[src/rtl/mem_port_arbiter.sv]
// mem_port_arbiter: round-robin, burst-bounded arbiter sharing one big-endian 16-bit memory port between two requesters
module mem_port_arbiter #(
  parameter int MAX_BURST = 4
) (
  input  logic        clk,
  input  logic        rst,
  input  logic        req0,
  input  logic        req1,
  input  logic        we0,
  input  logic        we1,
  input  logic [15:0] addr0,
  input  logic [15:0] addr1,
  input  logic [15:0] wdata0,
  input  logic [15:0] wdata1,
  output logic        gnt0,
  output logic        gnt1,
  output logic        rvalid0,
  output logic        rvalid1,
  output logic [15:0] rdata0,
  output logic [15:0] rdata1,
  output logic [15:0] mem_addr,
  output logic [15:0] mem_din,
  output logic        mem_we,
  input  logic [15:0] mem_dout
);
  localparam int CW = (MAX_BURST > 2) ? $clog2(MAX_BURST) : 1;
  localparam logic [CW-1:0] CNT_MAX = CW'(MAX_BURST - 1);

  typedef enum logic [1:0] {IDLE, G0, G1} state_t;

  state_t        state_q, state_d;
  logic [CW-1:0] cnt_q, cnt_d;
  logic          last_q, last_d;
  logic          rvalid0_q, rvalid0_d, rvalid1_q, rvalid1_d;
  logic [15:0]   rdata0_q, rdata0_d, rdata1_q, rdata1_d;
  logic          acc0, acc1, sat;

  // a beat is accepted whenever the granted side is requesting at the edge
  assign acc0 = (state_q == G0) & req0;
  assign acc1 = (state_q == G1) & req1;
  assign sat  = cnt_q == CNT_MAX;

  // next grant: tie from idle goes to the side not served last; burst ends only if the other side waits
  always_comb begin
    state_d = state_q;
    case (state_q)
      IDLE:    state_d = (req0 & req1) ? (last_q ? G0 : G1) : req0 ? G0 : req1 ? G1 : IDLE;
      G0:      state_d = !req0 ? (req1 ? G1 : IDLE) : (sat & req1) ? G1 : G0;
      G1:      state_d = !req1 ? (req0 ? G0 : IDLE) : (sat & req0) ? G0 : G1;
      default: state_d = IDLE;
    endcase
  end

  // burst counter restarts on every new grant and saturates; last tracks the newest owner
  always_comb begin
    cnt_d  = (state_d != state_q && state_d != IDLE) ? '0 :
             ((acc0 | acc1) & !sat) ? cnt_q + 1'b1 : cnt_q;
    last_d = (state_d == G0) ? 1'b0 : (state_d == G1) ? 1'b1 : last_q;
  end

  // read beats capture the combinational memory data and strobe valid for one cycle
  always_comb begin
    rvalid0_d = acc0 & !we0;
    rvalid1_d = acc1 & !we1;
    rdata0_d  = rvalid0_d ? mem_dout : rdata0_q;
    rdata1_d  = rvalid1_d ? mem_dout : rdata1_q;
  end

  // all arbiter state; last resets to R1 so R0 wins the first tie
  always_ff @(posedge clk or posedge rst) begin
    if (rst) begin
      state_q   <= IDLE;
      cnt_q     <= '0;
      last_q    <= 1'b1;
      rvalid0_q <= 1'b0;
      rvalid1_q <= 1'b0;
      rdata0_q  <= '0;
      rdata1_q  <= '0;
    end else begin
      state_q   <= state_d;
      cnt_q     <= cnt_d;
      last_q    <= last_d;
      rvalid0_q <= rvalid0_d;
      rvalid1_q <= rvalid1_d;
      rdata0_q  <= rdata0_d;
      rdata1_q  <= rdata1_d;
    end
  end

  assign gnt0     = state_q == G0;
  assign gnt1     = state_q == G1;
  assign rvalid0  = rvalid0_q;
  assign rvalid1  = rvalid1_q;
  assign rdata0   = rdata0_q;
  assign rdata1   = rdata1_q;
  assign mem_addr = gnt0 ? addr0 : gnt1 ? addr1 : 16'h0000;
  assign mem_din  = gnt0 ? wdata0 : gnt1 ? wdata1 : 16'h0000;
  assign mem_we   = !rst & ((acc0 & we0) | (acc1 & we1));
endmodule

[config.mk]
export PLATFORM = ihp-sg13g2
export DESIGN_NAME = mem_port_arbiter
export DESIGN_NICKNAME = d
export VERILOG_FILES = /design/src/rtl/mem_port_arbiter.sv
export SDC_FILE = /design/constraint.sdc
export NUM_CORES = 1
export LEC_CHECK = 0
export ABC_AREA = 1
export CAP_MARGIN = 20
export CORE_AREA = 24 24 104 107
export CTS_BUF_LIST = sg13g2_buf_2
export CTS_CLUSTER_SIZE = 8
export DETAILED_ROUTE_END_ITERATION = 8
export DIE_AREA = 0 0 128 131
export DONT_BUFFER_PORTS = 1
export PLACE_DENSITY = 0.8
export SETUP_SLACK_MARGIN = 0.5
export SYNTH_ARGS = -nofsm -noshare
export SYNTH_HDL_FRONTEND = slang
export SYNTH_SLANG_ARGS = --single-unit
[constraint.sdc]
create_clock -name clk -period 1.25 [get_ports clk]
set_input_delay 0.125 -clock clk [delete_from_list [all_inputs] [get_ports clk]]
set_output_delay 0.125 -clock clk [all_outputs]
set_load 0.01 [all_outputs]
==> flow_summary.json, run 1 <==
{
  "cp-endpoint": "mem_din[12]",
  "wl_per_cell_um": 32.47,
  "die_h_um": 131,
  "cts_sinks": 39,
  "syn-num-nets": 359,
  "cts-buffers-inserted": 9,
  "rows": 21,
  "cp_cell_sequence": "inv_4, nor2_2, buf_8, buf_16, buf_16, nand2_2, o21ai_1",
  "setup_viol": 0,
  "place_ws_ns": 0.1318,
  "initial_utilization": 0.5841,
  "synth_top_area_frac": 0.5172,
  "drive_gt1_frac": 0.2743,
  "hold_viol": 0,
  "reg2reg_slack_ns": 0.16,
  "peakVddDrop_mv": 12.37,
  "port_buffers": 0,
  "yosysTopAreaCell": "dfrbpq_1",
  "hp-class": "in -> async",
  "worstPathRequired_ns": 1.12,
  "drv_fanout": 0,
  "tns_ns": 0,
  "drt_iter0_drc": 185,
  "ys_ff_latch": 39,
  "dp_cells": 287,
  "period_needed_ns": 1.116,
  "vias_per_cell": 5.983,
  "critPathSlowestCell": "dfrbpq_2",
  "io-pin-count": 155,
  "power.switching_mw": 1.737,
  "cts_root_buf": "buf_2",
  "ys_types": 16,
  "cp-start-kind": "flip-flop",
  "status": "completed",
  "grt_util_all_layers": 0.08051,
  "globalRoute.totalOverflow": 0,
  "path_common_cell": "buf_16",
  "crit_fanout": 5,
  "insertion_delay_ns": 0.25,
  "cp-end-kind": "output pin",
  "synth_cells": 273,
  "seqPwrFrac": 0.527,
  "yosysMostFrequentCell": "nand2_1",
  "h-tree-depth": 3,
  "slew_viol_final": 0,
  "first_global_vias": 1876,
  "die_w_um": 128,
  "ys_top_cells_by_count": "nand2_1, o21ai_1, inv_1, dfrbpq_1",
  "startpoint": "state_q[0]$_DFF_PP0_",
  "cts_tree": "built",
  "postLayoutCoreUtil": 0.8256,
  "skew_ns": 0.01380,
  "grt_first_pass_wirelength_um": 14510,
  "syn_avg_cell_area_um2": 13.53,
  "worst_slew_pin_slew_ns": 0.2277,
  "clkTransAtPathRegs_ns": 0.07,
  "rr_worst_depth": 9,
  "synth.yosys.seq_area_share": 0.5172,
  "stdcell_count": 350,
  "wl_metal2_um": 5492,
  "core_area_um2": 6325,
  "slowest_delay_ns": 0.22,
  "antenna_cells": 0,
  "vias": 2094,
  "drt-pass1-iter-count": 4,
  "seq_area_um2": 1914,
  "syn2layout_area_growth_pct": 41.36,
  "ys.flop_type": "dfrbpq_1",
  "power_frac_comb": 0.378,
  "n_tap_cell": 0,
  "drc_errors": 0,
  "fmax_mhz": 896.0,
  "synthTopCellsByArea": "dfrbpq_1, o21ai_1, nand2_1",
  "p_sw_frac": 0.3177,
  "p_int_mw": 3.731,
  "cts_buffer_depth": 2,
  "dpl.hpwl_um": 8231,
  "grt_max_degree": 9,
  "slew-limit-headroom": 0.9092,
  "wl_um": 11360,
  "arrival_ns": 0.99,
  "p_leak_nw": 127.4,
  "clockPowerShare": 0.094,
  "r2r-start": "state_q[0]$_DFF_PP0_",
  "antenna_found_initial": 0,
  "multi_input_area_um2": 1481,
  "ys_warn_count": 1,
  "ant_nets": 0,
  "dieArea_um2": 16770,
  "fillCellCount": 208,
  "finalNetCount": 431,
  "p_per_area_nw_per_um2": 1047,
  "worstSetupPathType": "reg -> out",
  "routabilityCongestion": 0.6367,
  "synth_area_um2": 3694,
  "metal4_length_um": 337,
  "period_share": 0.8929,
  "cap_violations": 0,
  "setup_ws_ns": 0.1339,
  "r2r_end": "rdata0[8]$_DFFE_PP0P_",
  "wl_metal3_um": 5530,
  "rsz0062_at_grt": "yes"
}
power by group through the flow:
stage	registers, mW	clock network [mW]	logic, mW
final	2.88	0.516	2.07
after global routing	2.94	0.580	2.22
after CTS	2.90	0.516	1.59
after detailed placement	2.91	0	1.13
after global placement	2.90	0	1.09
after floorplan	2.75	0	0.899
sequential cells by signal, indices dropped and copies added, names as in the netlist:
name	flops
rdata0	16
rdata1	16
cnt_q	2
state_q	2
last_q	1
rvalid0	1
rvalid1	1
worst min-delay path by stage:
stage | from | slack (ns) | to
after floorplan | mem_dout[0] | 0.25 | rdata1[0]$_DFFE_PP0P_
after global placement | mem_dout[0] | 0.25 | rdata0[0]$_DFFE_PP0P_
after detailed placement | mem_dout[10] | 0.26 | rdata1[10]$_DFFE_PP0P_
after CTS | mem_dout[8] | 0.0001 | rdata1[8]$_DFFE_PP0P_
after global routing | rst | 0.03 | rdata1[12]$_DFFE_PP0P_
final | rst | 0.04 | rdata1[12]$_DFFE_PP0P_
critical path, delay by kind of cell, from the launching register on:
kind / cells / cell delay [ns]
buffers and inverters: 4 / 0.29
flip-flops: 1 / 0.22
AND/OR/NAND/NOR: 2 / 0.14
AO/OA/AOI/OAI: 1 / 0.10
timing repair:
action / CTS / global route
setup buffers: 14 / 17
resized for setup: 68 / 45
hold buffers: 11 / 5
endpoints found under the setup margin: 72 / 74
hold endpoints to repair: 17 / 9
pin swaps: 10 / 18
per-layer routing:
metal | GRT usage | share of wire
Metal5 | 0 | 0.00026
Metal4 | 0 | 0.030
Metal3 | 0.1353 | 0.49
Metal2 | 0.1919 | 0.48
metrics by stage:
stage | area, um^2 | power (mW) | hold WS (ns)
after floorplan | 3778 | 3.649 | 0.2487
after global placement | 3792 | 3.987 | 0.2542
after detailed placement | 3792 | 4.042 | 0.2553
after CTS | 4656 | 5.003 | 0.0001420
after global routing | 5222 | 5.742 | 0.02922
final | 5222 | 5.468 | 0.04494
logic make-up (layout without fill, tap and decap cells):
kind of cell	Yosys count	after routing	share of synthesized area
simple gates	94	94	0.1930
buf+inv	72	149	0.1228
compound gates	68	68	0.1670
flops	39	39	0.5172
cells in the final DEF (no fill, tap or decap):
| cell | Yosys | layout |
|---|---|---|
| nand3b_1 | 1 | 1 |
| nor2_1 | 4 | 2 |
| buf_16 | 0 | 10 |
| a21oi_2 | 0 | 2 |
| nand2_1 | 77 | 42 |
| inv_8 | 0 | 1 |
| nand2b_1 | 2 | 1 |
| buf_2 | 3 | 18 |
| a21oi_1 | 3 | 1 |
| buf_8 | 0 | 15 |
| inv_2 | 1 | 3 |
| nor2_2 | 1 | 3 |
| o21ai_1 | 65 | 65 |
| inv_4 | 0 | 3 |
| nand3_1 | 7 | 7 |
| buf_4 | 4 | 2 |
| nand2b_2 | 0 | 1 |
| dlygate4sd3_1 | 0 | 16 |
| buf_1 | 7 | 29 |
| inv_1 | 57 | 52 |
| dfrbpq_2 | 0 | 2 |
| dfrbpq_1 | 39 | 37 |
| nand2_2 | 1 | 36 |
| nor2b_1 | 1 | 1 |
area by class of cell:
| class | count | area share |
|---|---|---|
| Sequential cell | 39 | 0.3666 |
| Clock inverter | 1 | 0.001042 |
| Multi-Input combinational cell | 162 | 0.2835 |
| Timing Repair Buffer | 75 | 0.2557 |
| Clock buffer | 15 | 0.02606 |
| Inverter | 58 | 0.06706 |
No activity file was read; power rests on OpenSTA's default activity.
==> run 2: changes to the inputs <==
--- a/config.mk
+++ b/config.mk
@@ -7,13 +7,13 @@
 export LEC_CHECK = 0
 export ABC_AREA = 1
 export CAP_MARGIN = 20
-export CORE_AREA = 24 24 104 107
+export CORE_AREA = 24 24 100 103
 export CTS_BUF_LIST = sg13g2_buf_2
 export CTS_CLUSTER_SIZE = 8
 export DETAILED_ROUTE_END_ITERATION = 8
-export DIE_AREA = 0 0 128 131
+export DIE_AREA = 0 0 124 127
 export DONT_BUFFER_PORTS = 1
-export PLACE_DENSITY = 0.8
+export PLACE_DENSITY = 0.88
 export SETUP_SLACK_MARGIN = 0.5
 export SYNTH_ARGS = -nofsm -noshare
 export SYNTH_HDL_FRONTEND = slang
==> constraint.sdc (replaced) <==
create_clock -name clk -period 1.4 [get_ports clk]
set_input_delay 0.14 -clock clk [delete_from_list [all_inputs] [get_ports clk]]
set_output_delay 0.14 -clock clk [all_outputs]
set_load 0.01 [all_outputs]
==> flow_summary.json, run 2 (synthesis results as in run 1) <==
{
  "cp-start-kind": "flip-flop",
  "rr_worst_depth": 9,
  "cap_violations": 0,
  "vias_per_cell": 6.260,
  "setup_ws_ns": 0.2920,
  "seqPwrFrac": 0.555,
  "drt_iter0_drc": 172,
  "wl_um": 11470,
  "p_int_mw": 3.156,
  "place_ws_ns": 0.2533,
  "p_leak_nw": 107.7,
  "core_area_um2": 5734,
  "hold_viol": 0,
  "die_h_um": 127,
  "dpl.hpwl_um": 8253,
  "slew-limit-headroom": 0.9085,
  "wl_per_cell_um": 35.50,
  "clkTransAtPathRegs_ns": 0.06,
  "hold_depth": 2,
  "io-pin-count": 155,
  "worst_hold_path.endpoint": "rdata0[14]$_DFFE_PP0P_",
  "grt_max_degree": 9,
  "globalRoute.totalOverflow": 0,
  "cts_buffer_depth": 2,
  "syn2layout_area_growth_pct": 29.86,
  "first_global_vias": 1866,
  "p_sw_frac": 0.3250,
  "grt_util_all_layers": 0.09320,
  "worst_slew_pin_slew_ns": 0.2295,
  "clockPowerShare": 0.074,
  "crit_buf_inv": 2,
  "path_common_cell": "buf_8",
  "drive_gt1_frac": 0.2601,
  "power_frac_comb": 0.371,
  "tns_ns": 0,
  "initial_utilization": 0.6443,
  "cp_cell_sequence": "nand2_2, buf_8, buf_8, o21ai_1",
  "power.switching_mw": 1.520,
  "insertion_delay_ns": 0.23,
  "ant_nets": 0,
  "drc_errors": 0,
  "fin_area_um2": 4797,
  "grt_first_pass_wirelength_um": 15380,
  "p_per_area_nw_per_um2": 974.7,
  "postLayoutCoreUtil": 0.8367,
  "vias": 2022,
  "arrival_ns": 0.97,
  "drt-pass1-iter-count": 4,
  "period_share": 0.7914,
  "h-tree-depth": 3,
  "finalNetCount": 410,
  "dieArea_um2": 15750,
  "setup_viol": 0,
  "period_needed_ns": 1.108,
  "port_buffers": 0,
  "die_w_um": 124,
  "dpl_cell_area_um2": 3747,
  "rsz0062_at_grt": "yes",
  "slowest_delay_ns": 0.23,
  "cts_tree": "built",
  "antenna_cells": 0,
  "drv_fanout": 0,
  "critPathSlowestCell": "dfrbpq_2",
  "rows": 20,
  "crit_fanout": 8,
  "skew_ns": 0.005199,
  "peakVddDrop_mv": 8.884,
  "min_from": "mem_dout[14]",
  "cp-end-kind": "output pin",
  "fmax_mhz": 902.5,
  "n_tap_cell": 0,
  "cp_top_family": "flip-flops",
  "reg2reg_slack_ns": 0.30,
  "slew_viol_final": 0,
  "cts_sinks": 39,
  "r2r_end": "rdata1[13]$_DFFE_PP0P_",
  "hp-class": "in -> reg",
  "layout_commonest_cell": "o21ai_1",
  "cts_root_buf": "buf_2",
  "routabilityCongestion": 0.7009,
  "r2r-start": "state_q[0]$_DFF_PP0_",
  "worstPathRequired_ns": 1.26,
  "status": "completed",
  "antenna_found_initial": 0,
  "worstSetupPathType": "reg -> out",
  "cts-buffers-inserted": 9,
  "layout_common_cells": "o21ai_1, inv_1, nand2_1, dfrbpq_1, nand2_2"
}
==> run 2: area by class of cell <==
| type | instances | area (um^2) |
|---|---|---|
| inverter | 58 | 335.7 |
| sequential | 39 | 1914 |
| clock inverter | 1 | 5.443 |
| fill | 190 | 936.2 |
| timing repair buffer | 54 | 1005 |
| multi-input combinational | 162 | 1455 |
| clock buffer | 9 | 81.65 |
==> run 2: layer usage <==
layer | global-route usage | vias to the layer above | share of wire | wire, um
Metal1 | - | 976 | - | -
Metal2 | 0.2255 | 943 | 0.47 | 5397
Metal3 | 0.1538 | 99 | 0.48 | 5491
Metal4 | 0.003002 | 4 | 0.049 | 560
Metal5 | 0 | - | 0.0013 | 15
==> run 2: timing repair <==
action,in CTS,in global routing
hold buffers,0,0
setup buffers,20,9
gates resized for setup,79,29
setup endpoints to repair,69,72
pin swaps,7,10
==> run 2: worst max path at each step <==
stage                                    start                    end  slack [ns]  depth (start not counted)
final                     state_q[1]$_DFF_PP0_            mem_addr[2]        0.29                          4
after global routing      state_q[0]$_DFF_PP0_  rdata0[5]$_DFFE_PP0P_        0.21                          9
after global placement    state_q[1]$_DFF_PP0_  rdata1[4]$_DFFE_PP0P_        0.35                          5
after floorplan           state_q[0]$_DFF_PP0_  rdata0[0]$_DFFE_PP0P_        0.53                          8
after CTS                 state_q[0]$_DFF_PP0_            mem_addr[2]        0.28                          5
after detailed placement  state_q[1]$_DFF_PP0_  rdata1[2]$_DFFE_PP0P_        0.25                          5
==> run 2: power groups by stage <==
stage               sequential (mW)  clock [mW]  combinational [mW]
finish                         2.59       0.348                1.73
global route                   2.65       0.399                1.86
global placement               2.59           0               0.965
floorplan                      2.45           0               0.771
CTS                            2.59       0.346                1.51
detailed placement             2.59           0                1.01
==> run 2: stage by stage <==
stage                     power [mW]  hold WS (ns)  instances
after floorplan                3.223        0.2641        273
after global placement         3.553        0.2683        284
after detailed placement       3.606        0.2702        284
after CTS                      4.443       0.01935        314
after global routing           4.908     0.0005942        323
final                          4.676       0.02777        323
==> run 3: changes to the inputs <==
--- a/config.mk
+++ b/config.mk
@@ -7,13 +7,13 @@
 export LEC_CHECK = 0
 export ABC_AREA = 1
 export CAP_MARGIN = 20
-export CORE_AREA = 24 24 100 103
+export CORE_AREA = 24 24 106 109
 export CTS_BUF_LIST = sg13g2_buf_2
 export CTS_CLUSTER_SIZE = 8
 export DETAILED_ROUTE_END_ITERATION = 8
-export DIE_AREA = 0 0 124 127
+export DIE_AREA = 0 0 130 133
 export DONT_BUFFER_PORTS = 1
-export PLACE_DENSITY = 0.88
+export PLACE_DENSITY = 0.8
 export SETUP_SLACK_MARGIN = 0.5
 export SYNTH_ARGS = -nofsm -noshare
 export SYNTH_HDL_FRONTEND = slang
==> constraint.sdc (replaced) <==
create_clock -name clk -period 1 [get_ports clk]
set_input_delay 0.1 -clock clk [delete_from_list [all_inputs] [get_ports clk]]
set_output_delay 0.1 -clock clk [all_outputs]
set_load 0.01 [all_outputs]
==> flow_summary.json, run 3 (synthesis results as in run 1) <==
{
  "cp-end-kind": "flip-flop",
  "antenna_found_initial": 0,
  "dieArea_um2": 17290,
  "grt_max_degree": 9,
  "die_w_um": 130,
  "drt_iter0_drc": 152,
  "drv_fanout": 0,
  "layout_commonest_cell": "o21ai_1",
  "h-tree-depth": 3,
  "failed_checks": "negative setup slack",
  "ant_nets": 0,
  "slew_viol_final": 0,
  "insertion_delay_ns": 0.26,
  "layout_common_cells": "o21ai_1, nand2_1, inv_1, dfrbpq_2",
  "cts_sinks": 39,
  "path_common_cell": "buf_2",
  "status": "finished with violations",
  "hold_viol": 0,
  "wl_um": 11680,
  "drt-pass1-iter-count": 4,
  "postLayoutCoreUtil": 0.7891,
  "die_h_um": 133,
  "syn2layout_area_growth_pct": 38.36,
  "first_global_vias": 1977,
  "finalNetCount": 424,
  "core_area_um2": 6477,
  "drive_gt1_frac": 0.3411,
  "p_leak_nw": 137.3,
  "clkTransAtPathRegs_ns": 0.06,
  "worstPathRequired_ns": 1.13,
  "cts_buffer_depth": 2,
  "slew-limit-headroom": 0.9038,
  "n_tap_cell": 0,
  "critPathSlowestCell": "dfrbpq_2",
  "worstSetupPathType": "reg -> reg",
  "slowest_delay_ns": 0.20,
  "multi_input_area_um2": 1432,
  "wl_per_cell_um": 34.05,
  "setup_ws_ns": -0.1141,
  "p_per_area_nw_per_um2": 1325,
  "vias_per_cell": 6.012,
  "worst_slew_pin_slew_ns": 0.2411,
  "rsz0062_at_grt": "yes",
  "drc_errors": 0,
  "cts_tree": "built",
  "globalRoute.totalOverflow": 0,
  "vias": 2062,
  "setup_viol": 49,
  "cap_violations": 0,
  "cp-start-kind": "flip-flop",
  "io-pin-count": 155,
  "seq_area_um2": 1976,
  "cp_top_family": "buffers and inverters",
  "crit_buf_inv": 7,
  "routabilityCongestion": 0.6330,
  "port_buffers": 0,
  "cts-buffers-inserted": 9,
  "grt_util_all_layers": 0.08875,
  "metal2_usage": 0.2354,
  "antenna_cells": 0,
  "whs_ns": 0.06653,
  "crit_fanout": 3,
  "grt-busiest-layer": "Metal2",
  "period_share": 1.114,
  "skew_ns": 0.02041,
  "initial_utilization": 0.5703,
  "grt_first_pass_wirelength_um": 16390,
  "cp_cell_sequence": "inv_4, buf_2, nand3_1, buf_1, buf_2, buf_2, buf_1, buf_2, nand2_2, nand3_1, nand2_2, nor2_2",
  "arrival_ns": 1.25,
  "fmax_mhz": 897.6,
  "grtUsagemetal4": 0,
  "hp-class": "in -> reg",
  "period_needed_ns": 1.114,
  "globalRoutemetal3Util": 0.1327,
  "peakVddDrop_mv": 7.472,
  "rows": 21,
  "dpl.hpwl_um": 8502,
  "cts_root_buf": "buf_2",
  "fillCellCount": 246
}
-- run 3: metal layers --
| metal | routed length [um] | share of wire |
|---|---|---|
| Metal5 | 0 | 0 |
| Metal4 | 321 | 0.027 |
| Metal3 | 4912 | 0.42 |
| Metal2 | 6445 | 0.55 |
-- run 3: worst reg2reg max path, delay by kind of cell, from the launching register on --
family / cells / stage delay [ns]
flip-flops: 1 / 0.20
buffers and inverters: 7 / 0.50
AND/OR/NAND/NOR: 5 / 0.30
-- run 3: where the power goes --
part | switching (mW) | internal (mW)
Clock | 0.360 | 0.294
Combinational | 1.27 | 1.13
Sequential | 0.521 | 3.20
-- run 3: cell type report --
class                      instances  share of cell area
clock buffer                      15             0.02662
clock inverter                     1            0.001065
inverter                          58             0.06816
multi-input combinational        162              0.2801
sequential                        39              0.3866
timing repair buffer              68              0.2375
-- run 3: worst paths after layout --
| check | to | startpoint | depth (start not counted) | slack [ns] |
|---|---|---|---|---|
| setup / recovery | cnt_q[0]$_DFFE_PP0P_ | state_q[0]$_DFF_PP0_ | 12 | -0.11 |
| setup reg to reg | cnt_q[0]$_DFFE_PP0P_ | state_q[0]$_DFF_PP0_ | 12 | -0.11 |
| max in group asynchronous | rdata1[9]$_DFFE_PP0P_ | rst | 2 | 0.58 |
| min in group asynchronous | rvalid0$_DFF_PP0_ | rst | 2 | 0.09 |
| hold reg to reg | rdata1[7]$_DFFE_PP0P_ | rdata1[7]$_DFFE_PP0P_ | 2 | 0.31 |
| hold / removal | state_q[0]$_DFF_PP0_ | req1 | 3 | 0.07 |
-- run 3: per-stage QoR --
step	total power [mW]	setup slack (ns)	std cells	setup TNS (ns)	cell area, um^2
2_1_floorplan	4.577	0.1264	273	0	3794
3_3_place_gp	5.101	0.03069	289	0	3870
6_report	6.770	-0.1141	343	-1.926	5111
5_1_grt	7.104	-0.1754	343	-6.774	5111
4_1_cts	6.536	-0.08181	343	-1.383	4946
3_5_place_dp	5.184	-0.03585	289	-0.1941	3870
-- run 3: timing repair --
action,in CTS,in global routing
hold buffers,17,0
pin swaps,13,8
resized for setup,91,26
cloned,0,0
hold endpoints to repair,34,0
endpoints found under the setup margin,108,108
setup buffers,21,0
